$ cat src/rtl/spatial_encoder_sequencer.sv
// Feeds one multi-channel sample into the spatial encoder. Each channel gets one memory
// read and one din handshake, and the next sample is held off until the encoder output has been taken.
module spatial_encoder_sequencer #(
  parameter int NUM_CHANNEL      = 32,
  parameter int FEATURE_WIDTH    = 5,
  parameter int NUM_LEVELS       = 21,
  parameter int SAMPLE_CNT_WIDTH = 16,
  localparam int IM_AW = (NUM_LEVELS > 1) ? $clog2(NUM_LEVELS) : 1,
  localparam int PM_AW = (NUM_CHANNEL > 1) ? $clog2(NUM_CHANNEL) : 1
) (
  input  logic                                 clk,
  input  logic                                 rst,
  input  logic                                 sample_valid,
  output logic                                 sample_ready,
  input  logic [NUM_CHANNEL*FEATURE_WIDTH-1:0] sample_features,
  output logic                                 mem_rd_en,
  output logic [IM_AW-1:0]                     im_addr,
  output logic [PM_AW-1:0]                     projm_addr,
  output logic                                 enc_din_valid,
  input  logic                                 enc_din_ready,
  input  logic                                 enc_hvout_valid,
  input  logic                                 enc_hvout_ready,
  output logic                                 busy,
  output logic [SAMPLE_CNT_WIDTH-1:0]          sample_count,
  output logic [1:0]                           dbg_state
);

  // Handshakes: a transfer happens on a rising edge where valid && ready; valid never
  // drops, and its payload never changes, until that transfer.
  typedef enum logic [1:0] {
    S_IDLE     = 2'd0,
    S_FETCH    = 2'd1,
    S_ISSUE    = 2'd2,
    S_WAIT_OUT = 2'd3
  } state_t;

  localparam logic [FEATURE_WIDTH-1:0] MAX_LVL = FEATURE_WIDTH'(NUM_LEVELS - 1);
  localparam logic [PM_AW-1:0]         LAST_CH = PM_AW'(NUM_CHANNEL - 1);

  state_t                               state_q, state_d;
  logic [PM_AW-1:0]                     ch_q, ch_d;
  logic [NUM_CHANNEL*FEATURE_WIDTH-1:0] feat_q, feat_d;
  logic [IM_AW-1:0]                     im_addr_q, im_addr_d;
  logic [PM_AW-1:0]                     projm_addr_q, projm_addr_d;
  logic [SAMPLE_CNT_WIDTH-1:0]          cnt_q, cnt_d;

  logic [FEATURE_WIDTH-1:0] feat_arr [NUM_CHANNEL];
  logic [PM_AW-1:0]         rd_ch;
  logic [FEATURE_WIDTH-1:0] rd_feat;
  logic [FEATURE_WIDTH-1:0] rd_sat;

  for (genvar i = 0; i < NUM_CHANNEL; i++) begin : g_feat
    assign feat_arr[i] = feat_q[i*FEATURE_WIDTH +: FEATURE_WIDTH];
  end

  assign rd_feat = feat_arr[rd_ch];
  assign rd_sat  = (rd_feat > MAX_LVL) ? MAX_LVL : rd_feat;

  always_comb begin
    state_d       = state_q;
    ch_d          = ch_q;
    feat_d        = feat_q;
    cnt_d         = cnt_q;
    mem_rd_en     = 1'b0;
    enc_din_valid = 1'b0;
    rd_ch         = ch_q;
    case (state_q)
      S_IDLE: begin
        if (sample_valid) begin
          feat_d  = sample_features;
          ch_d    = '0;
          state_d = S_FETCH;
        end
      end
      S_FETCH: begin
        mem_rd_en = 1'b1;
        state_d   = S_ISSUE;
      end
      S_ISSUE: begin
        enc_din_valid = 1'b1;
        if (enc_din_ready) begin
          if (ch_q == LAST_CH) begin
            state_d = S_WAIT_OUT;
          end else begin
            // Prefetch the next channel in the fire cycle so channels stream at one per clock.
            mem_rd_en = 1'b1;
            rd_ch     = ch_q + PM_AW'(1);
            ch_d      = ch_q + PM_AW'(1);
          end
        end
      end
      S_WAIT_OUT: begin
        if (enc_hvout_valid && enc_hvout_ready) begin
          cnt_d   = cnt_q + SAMPLE_CNT_WIDTH'(1);
          state_d = S_IDLE;
        end
      end
      default: state_d = S_IDLE;
    endcase
  end

  // The addresses stay at the last value read so that a stalled memory sees a stable request.
  assign im_addr      = mem_rd_en ? IM_AW'(rd_sat) : im_addr_q;
  assign projm_addr   = mem_rd_en ? rd_ch : projm_addr_q;
  assign im_addr_d    = im_addr;
  assign projm_addr_d = projm_addr;

  always_ff @(posedge clk or negedge rst) begin
    if (!rst) begin
      state_q      <= S_IDLE;
      ch_q         <= '0;
      feat_q       <= '0;
      im_addr_q    <= '0;
      projm_addr_q <= '0;
      cnt_q        <= '0;
    end else begin
      state_q      <= state_d;
      ch_q         <= ch_d;
      feat_q       <= feat_d;
      im_addr_q    <= im_addr_d;
      projm_addr_q <= projm_addr_d;
      cnt_q        <= cnt_d;
    end
  end

  assign sample_ready = (state_q == S_IDLE);
  assign busy         = (state_q != S_IDLE);
  assign sample_count = cnt_q;
  assign dbg_state    = state_q;

endmodule

$ cat config.mk
export PLATFORM = asap7
export DESIGN_NAME = spatial_encoder_sequencer
export DESIGN_NICKNAME = d
export VERILOG_FILES = /design/src/rtl/spatial_encoder_sequencer.sv
export SDC_FILE = /design/constraint.sdc
export NUM_CORES = 1
export LEC_CHECK = 0
export BUFFER_PORTS_ARGS = -buffer_cell BUFx3_ASAP7_75t_R
export CORE_ASPECT_RATIO = 0.6
export CORE_MARGIN = 1
export CORE_UTILIZATION = 50
export CORNER = TC
export CTS_CLUSTER_DIAMETER = 5
export DETAILED_ROUTE_END_ITERATION = 7
export HOLD_SLACK_MARGIN = 15.0
export PLACE_DENSITY_LB_ADDON = 0.12
export RECOVER_POWER = 25
export SLEW_MARGIN = 20
export SYNTH_ARGS = -nofsm -noshare
export SYNTH_HDL_FRONTEND = slang
export SYNTH_SLANG_ARGS = --single-unit
$ cat constraint.sdc
# times in ps, capacitances in fF
create_clock -name clk -period 670 [get_ports clk]
set_clock_uncertainty 5 [all_clocks]
set_input_delay 100.5 -clock clk [delete_from_list [all_inputs] [get_ports clk]]
set_output_delay 100.5 -clock clk [all_outputs]
set_load 5 [all_outputs]
==> flow_summary.ini, run 1 <==
[place]
dp_hpwl_um = 2470
io_buffers = 197
placed_area_um2 = 172
place.gp.congestion = 0.570

[outcome]
outcome = finished, violations left
violations = slew limit

[clocking]
clockBufferDepth = 2
clkTransAtPathRegs_ps = 16
cts_tree = done
cts_made_buffers = 17
clock_latency_ps = 84
htreeDepth = 4
root_buffer = BUFx8
cts_num_sinks = 193

[worst_hold_path]
worstHoldPathType = in2reg
min-delay-start = sample_features[67]

[yosys]
synth_cell_types = 35
seq_area_frac_synth_pct = 49.3
synth_cells = 999
synth_warnings = 1
synth_xor_area_share_pct = 1.52
synth_fa_ha_area_share_pct = 0
synthTopCellsByArea = DFFASRHQNx1 (49%), AO21x1 (14%), NOR2x1 (9.8%), OA21x2 (7.4%), BUFx2 (3.3%)
synth_compound_area_share_pct = 27.0
synth_top_area_share_pct = 49.3
synth_top_area_cell = DFFASRHQNx1
ys_async_sr_fraction_pct = 100
synth_comb_area_leader = compound AO/OA/AOI/OAI gates
synth-seq-cells = 193
netlist_area_um2 = 148
yosys.area_share.simple_pct = 16.9
synth-main-ff-cell = DFFASRHQNx1
syn_avg_cell_area_um2 = 0.148

[route]
top_layer = M5
routedLengthm2_um = 1380
remaining_drc_errors = 0
drt_iter0_drc = 433
wl_m4_um = 440
first_pass_iters = 4
routedWlPerCell_um = 2.37
vias = 10900
wl_m3_um = 1490
viasPerCell = 7.43
wl_um = 3470
drtAntennaViolNets = 0

[floorplanning]
die_x_um = 24.2
boundaryPins = 198
die_y_um = 15.3
row_count = 49
dieArea_um2 = 372
initial_utilization_pct = 50.5
coreArea_um2 = 294

[finish]
final_common_cell = AO21x1
area_growth_pct = 22.0
most-common-layout-cells = AO21x1 (231), BUFx3 (210), DFFASRHQNx1 (193), TIEHIx1 (193), NOR2x1 (167)
layout-drive-gt1-share_pct = 30.3
fillers = 1551
nNetsFinal = 1520
fin_area_um2 = 181
n_antenna_cell = 0

[timing]
worstMarginPinSlew_ps = 453
hold_viol_final = 0
finalMaxSlewViolations = 111
period_needed_ps = 659
setup_violations = 0
fmax_mhz = 1520
fin_tns_setup_ps = 0
min_period_over_period_pct = 98.4
rsz0062_at_grt = no
max-slew-margin-rel_pct = -41.5

[critical_path]
start_kind = flip-flop
crit_fanout = 41
crit_start = ch_q[1]$_DFFE_PN0P_
critPathArrivalTime_ps = 554
cp-end-kind = output pin
path_class = reg2out
reg2reg_from = ch_q[1]$_DFFE_PN0P_
crit_required_ps = 565

[power_and_ir_drop]
p_per_area_nw_per_um2 = 12600
leakagePower_nw = 123
max-vdd-ir-drop_uv = 4610

[global_routing]
grt.total_usage_pct = 11.3
grt_pass1_wl_um = 5230
grt_max_degree = 111
overflow = 0
grt_pass1_vias = 9668

[run]
drv_cap = 0
[final cells by class]
class / count / area, um^2 / area share [%]
sequential: 193 / 73.2 / 40.4
tie: 193 / 8.44 / 4.66
inverter: 29 / 1.30 / 0.717
tap: 98 / 2.86 / 1.58
clock buffer: 17 / 5.31 / 2.93
clock inverter: 15 / 2.17 / 1.20
multi-input combinational: 696 / 67.5 / 37.3
timing repair buffer: 224 / 20.2 / 11.2
[per-stage QoR]
stage	hold WS [ps]	util (%)	instances	power, mW	setup slack, ps
2_1_floorplan	63.9	-	1191	1.75	154
3_3_place_gp	61.5	58.7	1421	1.91	88.9
3_5_place_dp	61.5	58.7	1421	1.92	80.0
4_1_cts	29.0	61.5	1459	2.26	7.98
5_1_grt	27.8	61.6	1465	2.35	0.484
6_report	30.4	61.6	1465	2.27	10.6
[power by group]
group | switching [mW] | internal, mW
registers | 0.130 | 0.565
clock network | 0.156 | 0.182
logic | 0.609 | 0.633
[what timing repair did]
action	in CTS	in global routing
hold buffers	0	0
setup buffers	6	6
gates resized for setup	0	1
gates cloned	0	0
endpoints found under the setup margin	5	5
[synthesized netlist by cell type (all sizes together), types with 2 or more instances]
library cell / count
AND2: 9
AO221: 2
OA21: 107
DFFASRHQN: 193
OR3: 30
BUF: 80
AO22: 3
AND3: 41
OR4: 8
AOI21: 12
NOR2: 167
OR2: 7
AOI22: 4
OA22: 7
AOI211: 10
NAND3: 4
NAND2: 12
OAI22: 3
XNOR2: 14
AO21: 231
OA211: 7
INV: 29
AND4: 2
AOI221: 2
AO31: 2
OAI21: 10
[logic make-up (layout without fill, tap and decap cells)]
logic type                after synthesis  in the layout
xor gates and xnor gates               14             14
AOI/OAI and AO/OA                     401            401
and+or+nand+nor                       281            281
other                                   1            193
buffers and inverters                 109            285
DFF                                   193            193
[metal layers]
metal | global-route usage, % | up-vias
M1 | - | 3958
M2 | 29.6 | 5952
M3 | 19.4 | 818
M4 | 3.74 | 155
M5 | 3.30 | 0
M6 | 0 | 0
M7 | 0 | -
[flip-flops by register name, summed over array words and instances (netlist names)]
register,count
im_addr_q,5
feat_q,160
ch_q,5
dbg_state,2
projm_addr_q,5
sample_count,16
[final timing paths]
path                       cells past startpoint                           end  slack, ps
setup / recovery                              11                    im_addr[1]         11
hold / removal                                 2        feat_q[67]$_DFFE_PN0P_         30
setup reg to reg                              10        im_addr_q[2]$_DFF_PN0_        200
hold reg to reg                                2  sample_count[15]$_DFFE_PN0P_         61
max in group asynchronous                      2       feat_q[154]$_DFFE_PN0P_        321
min in group asynchronous                      1        feat_q[20]$_DFFE_PN0P_        100
[worst max-delay path, stage by stage, from the launching register on]
cell	delay, ps
DFFASRHQNx1	82
OR4x1	52
AND3x2	42
BUFx6f	38
OA21x2	35
OA21x2	24
AO21x1	23
OA22x2	28
NAND3x1	29
AOI221x1	29
AO221x2	44
BUFx3	26
Power figures use the tool's default switching activity.
==> inputs of run 2 (changes only) <==
ABC_AREA = 1   (was default)
CTS_BUF_LIST = BUFx2_ASAP7_75t_R   (was default)
PLACE_DENSITY = 0.73   (was default)
PLACE_DENSITY_LB_ADDON = default   (was 0.12)
==> run 2 against run 1 <==
The run still ends with slew limit unresolved; synthesized cell count rose by 15%; total power fell by 7.3%; register-to-register slack improved by 20 ps; critical path depth rose by 3; setup slack improved by 8.8 ps; final cell count rose by 25%; sequential power fell by 3%; combinational power barely moved; worst hold slack got worse by 3.6 ps; highest routed layer unchanged.
==> flow_summary.ini, run 2 <==
[timing]
finalMaxSlewViolations = 160
max-slew-margin-rel_pct = -31.2
min_period_over_period_pct = 97.1
setup_violations = 0
fmax_mhz = 1540
hold-worst-slack_ps = 26.8
period_needed_ps = 651
finalWorstSetupSlack_ps = 19.4
worstMarginPinSlew_ps = 420
hold_viol_final = 0

[floorplanning]
die_x_um = 25.0
die_y_um = 15.8
initial_utilization_pct = 51.2
boundaryPins = 198
row_count = 50
dieArea_um2 = 394
coreArea_um2 = 309

[clocking]
clockBufferDepth = 2
root_buffer = BUFx2
cts_num_sinks = 193
clock_latency_ps = 96
htreeDepth = 4
cts_made_buffers = 17
clkTransAtPathRegs_ps = 52
cts_tree = done

[critical_path]
slowest_stage = DFFASRHQNx1
cp.buffers_inverters = 3
critPathArrivalTime_ps = 545
slowest_delay_ps = 75
worst_path_dominant_cell_family = compound AO/OA/AOI/OAI gates
r2r_slack_ps = 220
crit_chain = BUFx3 > NOR3x1 > NAND2x1 > OAI21x1 > AOI21x1 > BUFx10 > AOI21x1 > OAI21x1 > AO21x1 > AOI21x1 > NOR2x2 > NAND2x1 > OA21x2 > BUFx3
cp-end-kind = output pin
crit_top_cell = AOI21x1
reg2reg_depth = 13
reg2reg_from = ch_q[1]$_DFFE_PN0P_
reg2reg_to = im_addr_q[4]$_DFF_PN0_
path_class = reg2out
start_kind = flip-flop
crit_required_ps = 565
crit_fanout = 43

[finish]
most-common-layout-cells = BUFx2 (220), BUFx3 (220), NOR2x1 (196), DFFASRHQNx1 (193), TIEHIx1 (193)
layout-drive-gt1-share_pct = 30.9
largest_reg_flops = 160
top_register = feat_q
n_antenna_cell = 0
fin_area_um2 = 205
nNetsFinal = 1887
area_growth_pct = 29.4

[power_and_ir_drop]
intPower_mw = 1.14
switching_share_pct = 45.9
switchingPower_uw = 968
max-vdd-ir-drop_uv = 3580
clkPwrFrac_pct = 8.1
seqPwrFrac_pct = 32.1
comb_power_share_pct = 59.8
p_per_area_nw_per_um2 = 10300
leakagePower_nw = 143

[route]
first_pass_iters = 4
wl_um = 3820
drt_iter0_drc = 341
routedWlPerCell_um = 2.08
remaining_drc_errors = 0
viasPerCell = 6.63
drtAntennaViolNets = 0
vias = 12200

[worst_hold_path]
whs_path_depth = 3
min-delay-start = sample_features[153]
worstHoldPathType = in2reg
hold_end = feat_q[153]$_DFFE_PN0P_

[yosys]
synth_warnings = 1
synth-main-ff-cell = DFFASRHQNx1
syn_avg_cell_area_um2 = 0.138
synthTopCellsByArea = DFFASRHQNx1 (46%), NOR2x1 (11%), AO21x1 (10%), AOI21x1 (6.3%), OAI21x1 (5.8%)
synth_common_cells = NOR2x1 (197), DFFASRHQNx1 (193), AO21x1 (181), INVx1 (136), NAND2x1 (100)
ys_async_sr_fraction_pct = 100
synth-seq-cells = 193
netlist_area_um2 = 158
synth_top_area_share_pct = 46.3
synth_cell_types = 31
synth_top_area_cell = DFFASRHQNx1
post-synth-top-count-cell = NOR2x1
synth_cells = 1146
seq_area_frac_synth_pct = 46.3

[place]
place.gp.congestion = 0.574
io_buffers = 197
post-place-ws_ps = 62.5
dp_hpwl_um = 2570
placed_area_um2 = 183

[outcome]
outcome = finished, violations left
violations = slew limit

[run]
drv_cap = 0

[global_routing]
grt_pass1_wl_um = 5750
grt_pass1_vias = 11000
grt.total_usage_pct = 11.6
grt_max_degree = 193
overflow = 0
==> run 2: through the flow <==
| step | setup TNS [ps] | power, mW | instances | util [%] |
|---|---|---|---|---|
| after floorplan | 0 | 1.68 | 1338 | - |
| after global placement | 0 | 1.83 | 1577 | 59.1 |
| after detailed placement | 0 | 1.84 | 1577 | 59.1 |
| after CTS | 0 | 2.03 | 1778 | 64.2 |
| after global routing | -2.11 | 2.19 | 1834 | 66.2 |
| final | 0 | 2.11 | 1834 | 66.2 |
==> run 2: per-layer routing <==
metal / share of wire [%] / wire, um / vias to the layer above / GRT usage (%)
M7: 0 / 0 / - / 0
M6: 0 / 0 / 0 / 0
M5: 3.6 / 138 / 0 / 2.67
M4: 12 / 467 / 137 / 3.98
M3: 45 / 1730 / 796 / 21.1
M2: 39 / 1480 / 6620 / 29.7
M1: - / - / 4598 / -
==> run 2: cell families (layout without fill, tap and decap cells) <==
family / after synthesis / after routing / synth area share (%)
flip-flops: 193 / 193 / 46.3
AND/OR/NAND/NOR: 356 / 356 / 20.0
XOR/XNOR: 14 / 14 / 1.42
AO/OA/AOI/OAI: 365 / 365 / 24.2
other: 1 / 193 / 0.0277
buffers and inverters: 217 / 613 / 8.17
==> run 2: worst register-to-register path, stage by stage (launching register included) <==
cell and delay, ps:
DFFASRHQNx1 75, BUFx3 31, NOR3x1 28, NAND2x1 23, OAI21x1 19, AOI21x1 13, BUFx10 33, AOI21x1 64
OAI21x1 18, AO21x1 29, AOI21x1 19, NOR2x2 22, NAND2x1 22, OA21x2 31
==> run 2: how the worst max path moves through the flow <==
stage	slack, ps	endpoint	cells after the start	startpoint
floorplan	160	im_addr[2]	14	enc_din_ready
global placement	66	im_addr[1]	15	ch_q[0]$_DFFE_PN0P_
detailed placement	63	im_addr[1]	15	ch_q[0]$_DFFE_PN0P_
CTS	0.2	im_addr[4]	15	dbg_state[0]$_DFFE_PN0P_
global route	-1	im_addr[0]	15	ch_q[1]$_DFFE_PN0P_
finish	19	im_addr[4]	14	ch_q[1]$_DFFE_PN0P_
==> run 2: what timing repair did <==
item	in CTS	in global routing
setup buffers	6	14
setup endpoints to repair	5	5
cloned	0	3
gates resized for setup	5	18
hold endpoints to repair	161	35
pin swaps	1	17
hold buffers	163	35
==> run 2: final cells by class <==
| cell class | instances | area (um^2) |
|---|---|---|
| Fill cell | 1640 | 104 |
| Tap cell | 100 | 2.92 |
| Clock buffer | 19 | 1.39 |
| Timing Repair Buffer | 441 | 38.2 |
| Sequential cell | 193 | 73.2 |
| Tie cell | 193 | 8.44 |
| Multi-Input combinational cell | 735 | 72.4 |
| Clock inverter | 13 | 1.71 |
| Inverter | 140 | 6.34 |
==> run 2: power groups by stage <==
stage	sequential (mW)	clock (mW)	combinational [mW]
after floorplan	0.666	0	1.02
after global placement	0.692	0	1.14
after detailed placement	0.693	0	1.15
after CTS	0.675	0.173	1.18
after global routing	0.686	0.182	1.32
final	0.677	0.170	1.26
==> inputs of run 3 (changes only) <==
ABC_AREA = default   (was 1)
PLACE_DENSITY = 0.74   (was 0.73)
==> run 3 against run 2 <==
The flow now finishes without violations; sequential share of layout area increased by 2.2 points; critical path depth is 2 lower; total power grew 2.8%; utilization shrank 0.53 points; largest power group unchanged; die area is 5.6% lower; worst hold slack worse by 1.1 ps; clock power down 6%; non-clock buffer count shrank 16; via count is 1.7% lower; register-to-register slack gained 2 ps.
==> flow_summary.ini, run 3 (synthesis results as in run 1) <==
[critical_path]
path_class = reg2out
reg2reg_depth = 11
critPathArrivalTime_ps = 546
reg2reg_from = dbg_state[1]$_DFFE_PN0P_
reg2reg_to = im_addr_q[2]$_DFF_PN0_
r2r_slack_ps = 222
cp-end-kind = output pin
start_kind = flip-flop
crit_required_ps = 565
crit_fanout = 11

[outcome]
outcome = complete, no violations

[timing]
fmax_mhz = 1540
worstMarginPinSlew_ps = 309
setup_violations = 0
finalMaxSlewViolations = 0
finalWorstSetupSlack_ps = 18.9
period_needed_ps = 651
hold_viol_final = 0
min_period_over_period_pct = 97.2
max-slew-margin-rel_pct = 3.56

[route]
drt_iter0_drc = 280
wl_um = 3610
remaining_drc_errors = 0
first_pass_iters = 4
viasPerCell = 7.15
routedWlPerCell_um = 2.16
vias = 11900
drtAntennaViolNets = 0

[clocking]
root_buffer = BUFx2
clockBufferDepth = 2
cts_tree = done
clock_latency_ps = 96
cts_made_buffers = 17
htreeDepth = 4
cts_num_sinks = 193
clkTransAtPathRegs_ps = 51

[global_routing]
overflow = 0
grt_pass1_vias = 10600
grt_pass1_wl_um = 5420
grt.total_usage_pct = 11.5
grt_max_degree = 125

[power_and_ir_drop]
max-vdd-ir-drop_uv = 4300
leakagePower_nw = 132
p_per_area_nw_per_um2 = 11200
totalPowerFinal_mw = 2.17

[worst_hold_path]
whs_path_depth = 3
min-delay-start = sample_features[60]
worstHoldPathType = in2reg
hold_end = feat_q[60]$_DFFE_PN0P_

[finish]
nNetsFinal = 1726
most-common-layout-cells = AO21x1 (228), BUFx3 (223), BUFx2 (203), DFFASRHQNx1 (193), TIEHIx1 (193)
n_antenna_cell = 0
layout-drive-gt1-share_pct = 39.8
top_register = feat_q
final_common_cell = AO21x1
largest_reg_flops = 160
area_growth_pct = 30.0
fillers = 1532

[floorplanning]
boundaryPins = 198
dieArea_um2 = 372
coreArea_um2 = 294
initial_utilization_pct = 50.5
die_y_um = 15.3
die_x_um = 24.2
row_count = 49

[place]
dp_hpwl_um = 2450
place.gp.congestion = 0.577
io_buffers = 197
post-place-ws_ps = 69.3

[run]
drv_cap = 0
-- run 3: routing by layer --
layer / global-route usage, % / vias up / share of wire [%] / routed length, um
M1: - / 4379 / - / -
M2: 30.0 / 6494 / 40 / 1440
M3: 21.1 / 933 / 45 / 1620
M4: 3.55 / 135 / 12 / 431
M5: 2.30 / 0 / 3.3 / 118
M6: 0 / 0 / 0 / 0
M7: 0 / - / 0 / 0
-- run 3: worst max-delay path: stages, from the launching register on --
cell and delay (ps):
DFFASRHQNx1 70, BUFx6f 25, BUFx6f 23, OA31x2 42, BUFx3 37, OA21x2 27
OR3x1 27, OA211x2 35, OR4x1 40, NAND3x1 32, AOI22x1 20, AO221x2 39
BUFx3 26
-- run 3: worst max path at each step --
stage | slack, ps | to | start
2_1_floorplan | 154 | im_addr[0] | enc_din_ready
3_5_place_dp | 69 | im_addr[0] | enc_din_ready
3_3_place_gp | 76 | im_addr[1] | enc_din_ready
4_1_cts | 0.6 | im_addr[0] | dbg_state[1]$_DFFE_PN0P_
6_report | 19 | im_addr[1] | dbg_state[1]$_DFFE_PN0P_
5_1_grt | -0.2 | im_addr[1] | dbg_state[1]$_DFFE_PN0P_
-- run 3: metrics by stage --
step,hold slack [ps],TNS (ps),area (um^2),util (%),cells
after floorplan,63.9,0,157,-,1191
after global placement,61.3,0,173,58.8,1424
after detailed placement,61.9,0,173,58.8,1424
after CTS,20.2,0,188,64.2,1629
after global routing,14.8,-0.237,193,65.7,1670
final,25.6,0,193,65.7,1670
-- run 3: area by class of cell --
class / count / area, um^2 / share of cell area, %
tap: 98 / 2.86 / 1.48
inverter: 29 / 1.30 / 0.673
tie: 193 / 8.44 / 4.38
clock inverter: 13 / 1.30 / 0.673
clock buffer: 18 / 1.31 / 0.680
sequential: 193 / 73.2 / 37.9
multi-input combinational: 701 / 68.5 / 35.5
timing repair buffer: 425 / 35.9 / 18.6
-- run 3: what timing repair did --
| action | 4_1_cts | 5_1_grt |
|---|---|---|
| gates cloned | 1 | 4 |
| pin swaps | 1 | 10 |
| hold buffers | 162 | 20 |
| endpoints found under the setup margin | 5 | 5 |
| hold endpoints to repair | 181 | 20 |
| setup buffers | 11 | 15 |
| resized for setup | 4 | 17 |
-- run 3: power by group --
part	switching, mW	total [mW]	leakage [nW]	internal [mW]
sequential	0.129	0.687	33.1	0.558
clock	0.123	0.160	2.47	0.0367
combinational	0.635	1.32	96.7	0.686
total	0.887	2.17	132	1.28
